<file path="src/rtl/fir_pkg.sv">
// Shared types and widths for the row-pass FIR scheduler.
package fir_pkg;
  localparam int PIX_W    = 8;
  localparam int Y_W      = 12;
  localparam int TAPS_DEF = 4;

  typedef enum logic [1:0] {ST_IDLE, ST_FLUSH, ST_STREAM} state_t;

  // Bits needed to hold a count in 0..n-1 (at least one bit).
  function automatic int cnt_w(input int n);
    return (n <= 2) ? 1 : $clog2(n);
  endfunction
endpackage

</file>
<file path="src/rtl/rowcol_cnt.sv">
// Column/row position counter; column wraps into a row step.
module rowcol_cnt import fir_pkg::*; #(
  parameter int W = 64,
  parameter int H = 64
) (
  input  logic                clk,
  input  logic                rst_n,
  input  logic                i_inc,
  input  logic                i_clr,
  output logic [cnt_w(W)-1:0] o_col,
  output logic [cnt_w(H)-1:0] o_row,
  output logic                o_at_last_col,
  output logic                o_at_last_row
);
  localparam int CW = cnt_w(W);
  localparam int RW = cnt_w(H);

  logic [CW-1:0] r_col;
  logic [RW-1:0] r_row;

  assign o_col         = r_col;
  assign o_row         = r_row;
  assign o_at_last_col = (r_col == CW'(W-1));
  assign o_at_last_row = (r_row == RW'(H-1));

  always_ff @(posedge clk) begin
    if (!rst_n || i_clr) begin
      r_col <= '0;
      r_row <= '0;
    end else if (i_inc) begin
      if (o_at_last_col) begin
        r_col <= '0;
        r_row <= o_at_last_row ? '0 : r_row + 1'b1;
      end else begin
        r_col <= r_col + 1'b1;
      end
    end
  end
endmodule

</file>
<file path="src/rtl/fir_row_sched.sv">
// Row sequencer for the LUT FIR core: flushes core history before each row,
// streams pixels through, and registers the filtered result with backpressure.
module fir_row_sched import fir_pkg::*; #(
  parameter int IMG_W = 64,
  parameter int IMG_H = 64,
  parameter int TAPS  = TAPS_DEF
) (
  input  logic             clk,
  input  logic             rst_n,
  input  logic             s_valid,
  output logic             s_ready,
  input  logic [PIX_W-1:0] s_pix,
  input  logic             s_sof,
  output logic [PIX_W-1:0] filt_x,
  output logic             filt_ce,
  input  logic [Y_W-1:0]   filt_y,
  output logic             m_valid,
  input  logic             m_ready,
  output logic [Y_W-1:0]   m_data,
  output logic             m_sof,
  output logic             m_last,
  output logic             frame_done,
  output logic             sof_err
);
  localparam int FW = cnt_w(TAPS-1);
  localparam logic [FW-1:0] FLUSH_LAST = FW'(TAPS-2);

  state_t                 r_state;
  logic [FW-1:0]          r_fcnt;
  logic                   r_m_valid, r_m_sof, r_m_last, r_frame_done, r_sof_err;
  logic [Y_W-1:0]         r_m_data;
  logic [cnt_w(IMG_W)-1:0] w_col;
  logic [cnt_w(IMG_H)-1:0] w_row;
  logic w_at_last_col, w_at_last_row, w_first, w_ld, w_acc, w_sof_err;
  logic w_s_ready, w_filt_ce;
  logic [PIX_W-1:0] w_filt_x;

  rowcol_cnt #(.W(IMG_W), .H(IMG_H)) u_cnt (
    .clk          (clk),
    .rst_n        (rst_n),
    .i_inc        (w_acc),
    .i_clr        ((r_state == ST_IDLE) || w_sof_err),
    .o_col        (w_col),
    .o_row        (w_row),
    .o_at_last_col(w_at_last_col),
    .o_at_last_row(w_at_last_row)
  );

  assign w_first   = (w_row == '0) && (w_col == '0);
  assign w_ld      = !r_m_valid || m_ready;
  assign w_acc     = (r_state == ST_STREAM) && s_valid && w_s_ready;
  assign w_sof_err = (r_state == ST_STREAM) && s_valid && s_sof && !w_first;

  always_comb begin
    w_s_ready = 1'b0;
    w_filt_x  = '0;
    w_filt_ce = 1'b0;
    case (r_state)
      ST_IDLE:   w_s_ready = !s_sof;
      ST_FLUSH:  w_filt_ce = 1'b1;
      ST_STREAM: begin
        w_s_ready = w_ld && !(s_sof && !w_first);
        w_filt_x  = s_pix;
        w_filt_ce = s_valid && w_s_ready;
      end
      default: ;
    endcase
  end

  // Handshake outputs are held low while reset is asserted.
  assign s_ready    = rst_n && w_s_ready;
  assign filt_ce    = rst_n && w_filt_ce;
  assign filt_x     = rst_n ? w_filt_x : '0;
  assign m_valid    = r_m_valid;
  assign m_data     = r_m_data;
  assign m_sof      = r_m_sof;
  assign m_last     = r_m_last;
  assign frame_done = r_frame_done;
  assign sof_err    = r_sof_err;

  always_ff @(posedge clk) begin
    if (!rst_n) begin
      r_state      <= ST_IDLE;
      r_fcnt       <= '0;
      r_m_valid    <= 1'b0;
      r_m_data     <= '0;
      r_m_sof      <= 1'b0;
      r_m_last     <= 1'b0;
      r_frame_done <= 1'b0;
      r_sof_err    <= 1'b0;
    end else begin
      r_frame_done <= 1'b0;
      r_sof_err    <= 1'b0;
      if (w_ld) begin
        if (w_acc) begin
          r_m_valid <= 1'b1;
          r_m_data  <= filt_y;
          r_m_sof   <= w_first;
          r_m_last  <= w_at_last_col;
        end else begin
          r_m_valid <= 1'b0;
        end
      end
      case (r_state)
        ST_IDLE: if (s_valid && s_sof) begin
          r_state <= ST_FLUSH;
          r_fcnt  <= '0;
        end
        ST_FLUSH: begin
          if (r_fcnt == FLUSH_LAST) begin
            r_state <= ST_STREAM;
            r_fcnt  <= '0;
          end else begin
            r_fcnt <= r_fcnt + 1'b1;
          end
        end
        ST_STREAM: begin
          if (w_sof_err) begin
            // New frame starts mid-frame: restart from a clean flush.
            r_sof_err <= 1'b1;
            r_state   <= ST_FLUSH;
            r_fcnt    <= '0;
          end else if (w_acc && w_at_last_col) begin
            r_fcnt <= '0;
            if (w_at_last_row) begin
              r_frame_done <= 1'b1;
              r_state      <= ST_IDLE;
            end else begin
              r_state <= ST_FLUSH;
            end
          end
        end
        default: r_state <= ST_IDLE;
      endcase
    end
  end
endmodule
</file>
<file path="config.mk">
export PLATFORM = asap7
export DESIGN_NAME = fir_row_sched
export DESIGN_NICKNAME = d
export VERILOG_FILES = /design/src/rtl/fir_pkg.sv /design/src/rtl/rowcol_cnt.sv /design/src/rtl/fir_row_sched.sv
export SDC_FILE = /design/constraint.sdc
export NUM_CORES = 1
export LEC_CHECK = 0
export BUFFER_PORTS_ARGS = -buffer_cell BUFx2_ASAP7_75t_R
export CORE_ASPECT_RATIO = 0.9
export CORE_MARGIN = 1.5
export CORE_UTILIZATION = 53
export CORNER = BC
export CTS_CLUSTER_DIAMETER = 25
export DETAILED_ROUTE_END_ITERATION = 10
export PLACE_DENSITY_LB_ADDON = 0.15
export SLEW_MARGIN = 20
export SYNTH_ARGS = -nofsm -noshare
export SYNTH_HDL_FRONTEND = slang
export SYNTH_SLANG_ARGS = --single-unit
</file>
<file path="constraint.sdc">
# times in ps, capacitances in fF
create_clock -name clk -period 260 [get_ports clk]
set_input_delay 26 -clock clk [delete_from_list [all_inputs] [get_ports clk]]
set_output_delay 26 -clock clk [all_outputs]
set_load 2 [all_outputs]
</file>
==> results of run 1 <==
how the worst max path moves through the flow:
stage                                        endpoint                   startpoint  slack [ps]  cells after the start
after floorplan           u_cnt.o_row[5]$_SDFFE_PP0P_  u_cnt.o_row[0]$_SDFFE_PP0P_          61                      6
after global placement    u_cnt.o_col[1]$_SDFFE_PP0P_         m_valid$_SDFFE_PN0P_          58                      6
after detailed placement  u_cnt.o_col[1]$_SDFFE_PP0P_         m_valid$_SDFFE_PN0P_          55                      6
after CTS                                     filt_ce  u_cnt.o_col[2]$_SDFFE_PP0P_          21                      6
after global routing                          filt_ce  u_cnt.o_col[2]$_SDFFE_PP0P_          14                      6
final                                         filt_ce  u_cnt.o_col[2]$_SDFFE_PP0P_          22                      6
placed cells by master, fill, tap and decap left out, types with 7 or more instances in the layout:
| cell | count |
|---|---|
| NAND2x1 | 8 |
| AND4x1 | 8 |
| OR3x1 | 7 |
| AND3x1 | 8 |
| AO21x1 | 24 |
| OA211x2 | 15 |
| BUFx2 | 56 |
| NOR2x1 | 7 |
| DFFHQNx1 | 33 |
| INVx1 | 35 |
| AND2x2 | 17 |
per-layer routing:
layer  part of all wire  track usage  vias up
M1                    -            -      763
M2                 0.43        0.143      936
M3                 0.43        0.108      106
M4                0.084       0.0262       42
M5                0.061       0.0269        0
M6                    0            0        0
M7                    0            0        -
sequential cells by signal (all words and copies together), names as in the netlist:
register	count
m_data	12
u_cnt.o_col	6
r_fcnt	2
frame_done	1
m_last	1
m_sof	1
m_valid	1
sof_err	1
u_cnt.o_row	6
r_state	2
cell families after synthesis:
family	count (synthesis)
AND/OR/NAND/NOR	65
flip-flops	33
buffers and inverters	46
AO/OA/AOI/OAI	51
XOR/XNOR	3
layout make-up:
type,instances,share of cell area
clock buffer,6,0.0202
tap,46,0.0454
clock inverter,2,0.00493
multi-input combinational,119,0.414
sequential,33,0.325
inverter,36,0.0552
timing repair buffer,54,0.135
per-stage QoR:
stage | area (sq um) | setup WS, ps | hold WS (ps) | instances
after floorplan | 24.5 | 61.1 | 34.1 | 198
after global placement | 28.8 | 57.5 | 43.5 | 288
after detailed placement | 28.8 | 54.8 | 43.5 | 288
after CTS | 29.6 | 20.8 | 4.61 | 296
after global routing | 29.6 | 13.9 | 2.66 | 296
final | 29.6 | 22.4 | 5.76 | 296
power by group through the flow:
stage | clock (W) | combinational [W] | sequential (W)
floorplan | 0 | 0.0000211 | 0.000201
global route | 0.000131 | 0.0000327 | 0.000195
detailed placement | 0 | 0.0000313 | 0.000202
CTS | 0.000126 | 0.0000314 | 0.000195
finish | 0.000124 | 0.0000315 | 0.000195
global placement | 0 | 0.0000314 | 0.000202
==> summary.md, run 1 <==
| Metric | Value |
|---|---|
| Status | finished clean |
| Combinational share of power | 0.090 |
| DR iter-0 viols | 26 |
| Pin count of the biggest net entering global routing | 23 |
| Mapped Area | 24.5 sq um |
| Max stage delay on crit path | about 50 ps |
| Syn Nets | 223 |
| Start point of the worst min-delay path | filt_y[5] |
| Reg-to-reg endpoint | u_cnt.o_col[1]$_SDFFE_PP0P_ |
| Critical Path Sink Type | primary output |
| CP Data Required Time | approximately 230 ps |
| Routed vias | 1,847 |
| Post-route ant nets | 0 |
| WHS Path Cells | 2 |
| Switch share | 0.245 |
| Max rail drop VDD | 3.63 mV |
| Hold Vio Cnt, Final | 0 |
| Final setup vio count | 0 |
| Worst r2r src | m_valid$_SDFFE_PN0P_ |
| DR WL M4 | 40 um |
| Cell Pwr Density | 11,800 nW/um^2 |
| Period minus WS final | between 200 and 250 ps |
| Post-synthesis simple-gate area fraction | 0.253 |
| Synth unique cells | 26 |
| Synth Area per Inst | 0.123 sq um |
| Yosys top cell by area | DFFHQNx1 |
| M2 Wirelength | 204 um |
| Worst Path Buf+Inv | 2 |
| Top cells by area, synth | DFFHQNx1 (39%), AO21x1 (8.6%), OA211x2 (7.2%), INVx1 (6.3%), AND2x2 (6.1%) |
| Global placement routability congestion | 0.535 |
| FF/Latch Area | 9.62 sq um |
| Fin Setup TNS | 0 ps |
| Commonest cells post-synth | INVx1 (35), DFFHQNx1 (33), AO21x1 (24), AND2x2 (17), OA211x2 (15) |
| RSZ-0062 raised after global routing | false |
| Worst path arrival time | 212 ps |
| Layout cell share with drive strength beyond 1 | 0.428 |
| Num CTS Buffers | 5 |
| FMAX | 4210 MHz |
| # resized after CTS | 0 |
| Total chip power | about 0.00035 W |
| CTS Hold Buffers Added | 0 |
| Worst setup SP type | flop |
| Internal power | 0.000264 W |
| Final Cycle Share | 0.914 |
| Compound-Gate Fraction of Synth Area | 0.228 |
| Multi-input logic area | around 12 sq um |
| Starting density of the core | 0.552 |
| First-pass DRT Iterations | 2 |
| WL M3 | 204 um |
| FFs w/ async S/R, synth | 0 |
| Clk pwr share | 0.354 |
| Slew Limit Fails | 0 |
| CTS tree | built |
| Top cell type's share of synthesized area | 0.394 |
| Drt drc | 0 |
| ANT cells | 0 |
| Maxcap violations | 0 |
| Skew final | 3.03 ps |
| Placeable Area | roughly 44 sq um |
| Adder-cell share of the synthesized area | 0 |
| Total clock sinks | 33 |
| Xor/xnor share of the synthesized area | 0.0197 |
| Final wirelength | 478 um |
| Largest family of logic cells by synthesized area | simple AND/OR/NAND/NOR gates |
| DP HPWL | 375 um |
| CP Class | flop to primary output |
| Total Nets Final | 274 |
| Row count | 23 |
| Clk slew on worst S/H paths | 24 ps |
| Htree depth | 2 |
| Number of synthesized register bits | 33 |
| Post-Route Utilization | 0.668 |
| Most common cell in the synthesized netlist | INVx1 |
| Critical path's slowest cell | DFFHQNx1 |
| Fillcell total | 249 |
| Crit-path cells | AND4x1, AO31x2, BUFx3, AND2x2, OA21x2, BUFx2 |
| CTS Buffer Depth | 2 |
| DR WL/cell | 1.61 um |
| Number of placed I/O pins | 52 |
| Die Y | 9.44 um |
| Register area share after synthesis | 0.394 |
| Total grt overflow | 0 |
| Cells after Synth | 198 |
| Sequential share of power | 0.556 |
| Worst Hold Path EP | m_data[5]$_SDFFE_PN0P_ |
| R2R setup slack | 50 ps |
| P&R area growth vs syn | 20.9% |
| Min-Delay Path Class | input port to flop |
| Post-CTS setup buffers | 0 |
| Die X | 10.2 um |
| Port buffer count | 51 |
| Synth warn | 1 |
| Leakage | about 20 nW |
| Root buf cell | BUFx2 |
| NetSw | 0.0000858 W |
| Vias in the first global route | 1,687 |
| Clock latency on the worst-skew pair | 38 ps |
| FF-to-FF path depth | 6 |
| Die area | 95.9 sq um |
| Slew of the pin with the lowest slew margin | between 70 and 80 ps |
| Total GRT Usage | 0.0616 |
| CP Max Fanout | 15 |
| Main synth FF type | DFFHQNx1 |
| Worst rel slew slack | 0.753 |
| Routed via count divided by cell count | ~6.2 |
| CP delay by family, top | flip-flops |
| First-pass GRT wire length | 753 um |
Power figures use the tool's default switching activity.
==> run 2: changes to the inputs <==
--- a/config.mk
+++ b/config.mk
@@ -11,8 +11,10 @@
 export CORE_UTILIZATION = 53
 export CORNER = BC
 export CTS_CLUSTER_DIAMETER = 25
+export CTS_CLUSTER_SIZE = 30
 export DETAILED_ROUTE_END_ITERATION = 10
 export PLACE_DENSITY_LB_ADDON = 0.15
+export REMOVE_ABC_BUFFERS = 1
 export SLEW_MARGIN = 20
 export SYNTH_ARGS = -nofsm -noshare
 export SYNTH_HDL_FRONTEND = slang
==> summary.md, run 2 (synthesis gave the netlist of run 1 again) <==
| Metric | Value |
|---|---|
| WL M3 | 197 um |
| Final setup vio count | 0 |
| Status | finished clean |
| Clk pwr share | 0.469 |
| Number of placed I/O pins | 52 |
| Placeable Area | 44.3 sq um |
| First-pass GRT wire length | 769 um |
| CP Max Fanout | 4 |
| Final Cycle Share | 0.884 |
| Global placement routability congestion | approximately 0.54 |
| DP HPWL | ~370 um |
| Drt drc | 0 |
| Min-Delay Path Class | input port to flop |
| Die Y | 9.44 um |
| Vias in the first global route | 1,648 |
| Total grt overflow | 0 |
| Critical Path Sink Type | primary output |
| Max reg flops | 12 |
| Routed via count divided by cell count | around 6.2 |
| Fin Setup TNS | 0 ps |
| CTS Hold Buffers Added | 0 |
| Clock latency on the worst-skew pair | approximately 38 ps |
| Slew of the pin with the lowest slew margin | between 70 and 80 ps |
| CTS tree | built |
| Layout cell share with drive strength beyond 1 | 0.428 |
| Total GRT Usage | 0.0630 |
| Internal power | 0.000337 W |
| Period minus WS final | 230 ps |
| Combinational share of power | 0.074 |
| Setup WS pre-CTS | 54.6 ps |
| Starting density of the core | 0.552 |
| Max rail drop VDD | between 5 and 6 mV |
| Root buf cell | BUFx2 |
| Post-route ant nets | 0 |
| ANT cells | 0 |
| P&R area growth vs syn | 23.1% |
| FMAX | 4350 MHz |
| Cell Pwr Density | 14,100 nW/um^2 |
| Pin count of the biggest net entering global routing | 23 |
| DR WL/cell | 1.64 um |
| CP Class | flop to primary output |
| DR iter-0 viols | 17 |
| First-pass DRT Iterations | 3 |
| Maxcap violations | 0 |
| Die area | approximately 96 sq um |
| Fillcell total | 244 |
| NetSw | a little under 0.00009 W |
| Worst rel slew slack | 0.753 |
| Post-CTS setup buffers | 0 |
| CTS Buffer Depth | 2 |
| Clk slew on worst S/H paths | 25 ps |
| # resized after CTS | 0 |
| Hold Vio Cnt, Final | 0 |
| Commonest non-fill, non-tap cell in the layout | BUFx2 |
| Slew Limit Fails | 0 |
| Most frequent cells in the layout | BUFx2 (56), INVx1 (35), DFFHQNx1 (33) |
| Row count | 23 |
| M2 Wirelength | 207 um |
| Total Nets Final | about 270 |
| Worst setup SP type | flop |
| Leakage | 20.1 nW |
| Die X | ~10 um |
| RSZ-0062 raised after global routing | false |
| Switch share | 0.208 |
| Num CTS Buffers | 5 |
| Setup WS post-layout | 30.1 ps |
| Skew final | roughly 3.2 ps |
| Final wirelength | 484 um |
| Total clock sinks | 33 |
| Port buffer count | 51 |
| Worst path arrival time | 204 ps |
| Htree depth | 2 |
| CP Data Required Time | 234 ps |
| Routed vias | 1,845 |
| DR WL M4 | between 40 and 50 um |
| Sequential share of power | 0.457 |
==> run 2: changes by cell type in the layout (fill, tap and decap cells not counted), sizes merged <==
cell and delta:
INV -2, BUF +2
==> run 2: area by class of cell <==
class,count,area (sq um),area share
tap,46,1.34,0.0446
sequential,33,9.62,0.320
clock buffer,8,1.27,0.0422
timing repair buffer,54,3.98,0.132
multi-input combinational,119,12.2,0.407
inverter,36,1.63,0.0543
==> run 2: worst paths after layout <==
kind	cells after the start	startpoint	to	slack, ps
worst max-delay path	5	u_cnt.o_col[2]$_SDFFE_PP0P_	s_ready	30
worst max register to register	6	m_valid$_SDFFE_PN0P_	u_cnt.o_col[1]$_SDFFE_PP0P_	52
worst min register to register	1	u_cnt.o_col[5]$_SDFFE_PP0P_	u_cnt.o_col[5]$_SDFFE_PP0P_	44
worst min-delay path	2	filt_y[9]	m_data[9]$_SDFFE_PN0P_	5
==> run 2: critical path, stage by stage, from the launching register on <==
cell and delay, ps:
DFFHQNx1 50, AND4x1 31, AND3x1 30, AO21x1 17, AND4x1 22, BUFx2 16
==> run 2: layer usage <==
layer | up-vias | GRT usage | part of all wire
M7 | - | 0 | 0
M6 | 0 | 0 | 0
M5 | 0 | 0.0318 | 0.076
M4 | 37 | 0.0219 | 0.085
M3 | 124 | 0.102 | 0.41
M2 | 921 | 0.156 | 0.43
M1 | 763 | - | -
==> run 2: through the flow <==
step	total power [W]	cells	area, sq um	hold WS (ps)	util
floorplan	0.000220	188	23.5	24.8	-
global placement	0.000234	288	28.8	43.8	0.651
detailed placement	0.000234	288	28.8	42.7	0.651
CTS	0.000427	296	30.1	4.29	0.680
global route	0.000435	296	30.1	2.79	0.680
finish	0.000425	296	30.1	4.60	0.680
==> run 2: power by group through the flow <==
stage                     sequential (W)  clock [W]  combinational, W
after detailed placement        0.000202          0         0.0000312
after global placement          0.000202          0         0.0000313
after global routing            0.000195   0.000207         0.0000329
after floorplan                 0.000202          0         0.0000173
final                           0.000195   0.000200         0.0000314
after CTS                       0.000195   0.000201         0.0000314
==> run 3: changes to the inputs <==
--- a/config.mk
+++ b/config.mk
@@ -8,14 +8,17 @@
 export BUFFER_PORTS_ARGS = -buffer_cell BUFx2_ASAP7_75t_R
 export CORE_ASPECT_RATIO = 0.9
 export CORE_MARGIN = 1.5
-export CORE_UTILIZATION = 53
+export CORE_UTILIZATION = 52
 export CORNER = BC
 export CTS_CLUSTER_DIAMETER = 25
 export CTS_CLUSTER_SIZE = 30
 export DETAILED_ROUTE_END_ITERATION = 10
+export HOLD_SLACK_MARGIN = 6.0
 export PLACE_DENSITY_LB_ADDON = 0.15
 export REMOVE_ABC_BUFFERS = 1
 export SLEW_MARGIN = 20
 export SYNTH_ARGS = -nofsm -noshare
 export SYNTH_HDL_FRONTEND = slang
+export SYNTH_HIERARCHICAL = 1
+export SYNTH_MINIMUM_KEEP_SIZE = 0
 export SYNTH_SLANG_ARGS = --single-unit
==> summary.md, run 3 <==
| Metric | Value |
|---|---|
| DP HPWL | 347 um |
| Critical Path Sink Type | primary output |
| Max reg flops | 12 |
| Worst path arrival time | 229 ps |
| Mapped Area | 23.5 sq um |
| Commonest non-fill, non-tap cell in the layout | BUFx2 |
| Compound-Gate Fraction of Synth Area | 0.162 |
| Total Nets Final | 290 |
| Skew final | 4.07 ps |
| Slew of the pin with the lowest slew margin | 75.9 ps |
| Worst setup SP type | flop |
| Die area | 94.5 sq um |
| Total clock sinks | 33 |
| Synth Area per Inst | 0.122 sq um |
| Placeable Area | 43.6 sq um |
| CTS Buffer Depth | 2 |
| Top cell type's share of synthesized area | 0.410 |
| Maxcap violations | 0 |
| CP Max Fanout | 9 |
| Final setup vio count | 0 |
| Clk slew on worst S/H paths | around 24 ps |
| Largest family of logic cells by synthesized area | simple AND/OR/NAND/NOR gates |
| CP Class | flop to primary output |
| Synth warn | 33 |
| Num CTS Buffers | 5 |
| Post-synthesis simple-gate area fraction | 0.291 |
| Fin Setup TNS | 0 ps |
| Row count | 23 |
| P&R area growth vs syn | 30.3% |
| Die X | 10.1 um |
| Die Y | approximately 9.4 um |
| Root buf cell | BUFx2 |
| Drt drc | 0 |
| Vias in the first global route | 1,658 |
| Number of placed I/O pins | 52 |
| Worst rel slew slack | 0.763 |
| Period minus WS final | around 260 ps |
| Most common cell in the synthesized netlist | INVx1 |
| M2 Wirelength | approximately 210 um |
| Synth unique cells | 30 |
| Total GRT Usage | 0.0620 |
| Placed cell count | 285 |
| Pin count of the biggest net entering global routing | 34 |
| Slew Limit Fails | 0 |
| DR WL M4 | between 30 and 40 um |
| First-pass DRT Iterations | 2 |
| First-pass GRT wire length | 749 um |
| Commonest cells post-synth | INVx1 (39), DFFHQNx1 (33), AND3x1 (19), OA211x2 (16), OR2x2 (13) |
| Routed vias | 1,891 |
| CP Data Required Time | 234 ps |
| Register area share after synthesis | 0.410 |
| Top cells by area, synth | DFFHQNx1 (41%), OA211x2 (7.9%), INVx1 (7.3%), AND3x1 (7.1%), OR2x2 (4.8%) |
| Most frequent cells in the layout | BUFx2 (58), INVx1 (38), DFFHQNx1 (33) |
| Max rail drop VDD | 4.06 mV |
| Global placement routability congestion | between 0.5 and 0.6 |
| Cells after Synth | approximately 190 |
| Port buffer count | 51 |
| Cell Pwr Density | 11,400 nW/um^2 |
| Min-Delay Path Class | input port to flop |
| Xor/xnor share of the synthesized area | 0.0292 |
| FMAX | roughly 3900 MHz |
| Hold slack | 11.5 ps |
| ANT cells | 0 |
| Final cell count without fillers | 312 |
| Status | finished clean |
| DR iter-0 viols | 42 |
| Clock latency on the worst-skew pair | 38 ps |
| CTS tree | built |
| Routed via count divided by cell count | 6.06 |
| Total chip power | 0.000349 W |
| Main synth FF type | DFFHQNx1 |
| Leakage | 22.5 nW |
| Final wirelength | about 500 um |
| FFs w/ async S/R, synth | 0 |
| Post-route ant nets | 0 |
| Hold Vio Cnt, Final | 0 |
| Final Cycle Share | 0.982 |
| Total grt overflow | 0 |
| Number of synthesized register bits | 33 |
| Adder-cell share of the synthesized area | 0 |
| Htree depth | 2 |
| WL M3 | 219 um |
| DR WL/cell | roughly 1.6 um |
| Layout cell share with drive strength beyond 1 | 0.519 |
| Starting density of the core | 0.539 |
| Yosys top cell by area | DFFHQNx1 |
[run 3: changes by cell type after synthesis, moves of 4 or more]
cell / change
AND4x1: -6
AO21x1: -20
AND2x2: -8
INVx1: +4
AND3x1: +11
OR2x2: +12
OR4x1: +4
[run 3: logic make-up after synthesis]
family	count (synthesis)
buffers and inverters	48
AND/OR/NAND/NOR	73
flip-flops	33
XOR/XNOR	4
AO/OA/AOI/OAI	34
[run 3: worst paths after layout]
| kind | start | to | slack (ps) | cells after the start |
|---|---|---|---|---|
| setup / recovery | u_cnt/o_col[3]$_SDFFE_PP0P_ | filt_ce | 5 | 8 |
| hold / removal | m_ready | m_valid$_SDFFE_PN0P_ | 11 | 3 |
| setup reg to reg | u_cnt/o_col[3]$_SDFFE_PP0P_ | u_cnt/o_col[4]$_SDFFE_PP0P_ | 15 | 9 |
| hold reg to reg | u_cnt/o_row[4]$_SDFFE_PP0P_ | u_cnt/o_row[4]$_SDFFE_PP0P_ | 49 | 2 |
[run 3: per-stage QoR]
stage,setup WS (ps),instance area (sq um),util
CTS,2.13,29.4,0.674
global placement,17.4,28.1,0.645
global route,-1.96,30.6,0.702
finish,4.67,30.6,0.702
floorplan,-17.8,22.7,-
detailed placement,14.7,28.1,0.645
[run 3: critical path, stage by stage (launching register included)]
cell	delay, ps
DFFHQNx1	49
INVx1	8
OR4x1	26
OR3x2	29
AO21x2	23
INVx3	9
BUFx12f	14
OA21x2	15
BUFx2	15
[run 3: what timing repair did]
item | 4_1_cts | 5_1_grt
hold endpoints to repair | 0 | 1
gates resized for setup | 3 | 1
setup buffers | 5 | 12
pin swaps | 0 | 2
setup endpoints to repair | 1 | 1
cloned | 0 | 1
hold buffers | 0 | 1
[run 3: power breakdown]
group,switching [W],internal (W)
logic,0.0000201,0.0000225
registers,0.00000228,0.000196
clock network,0.0000667,0.0000420
[run 3: routing by layer]
metal  vias to the layer above  share of wire  GRT usage
M6                           0              0          0
M2                         950           0.42      0.139
M7                           -              0          0
M5                           0          0.063     0.0298
M4                          38          0.073     0.0244
M1                         782              -          -
M3                         121           0.44      0.112
[run 3: cell type report]
cell class / count / area (sq um)
sequential: 33 / 9.62
inverter: 40 / 1.79
tap: 46 / 1.34
clock inverter: 1 / 0.0729
multi-input combinational: 111 / 11.3
clock buffer: 7 / 0.554
timing repair buffer: 74 / 5.90
fill: 234 / 13.0
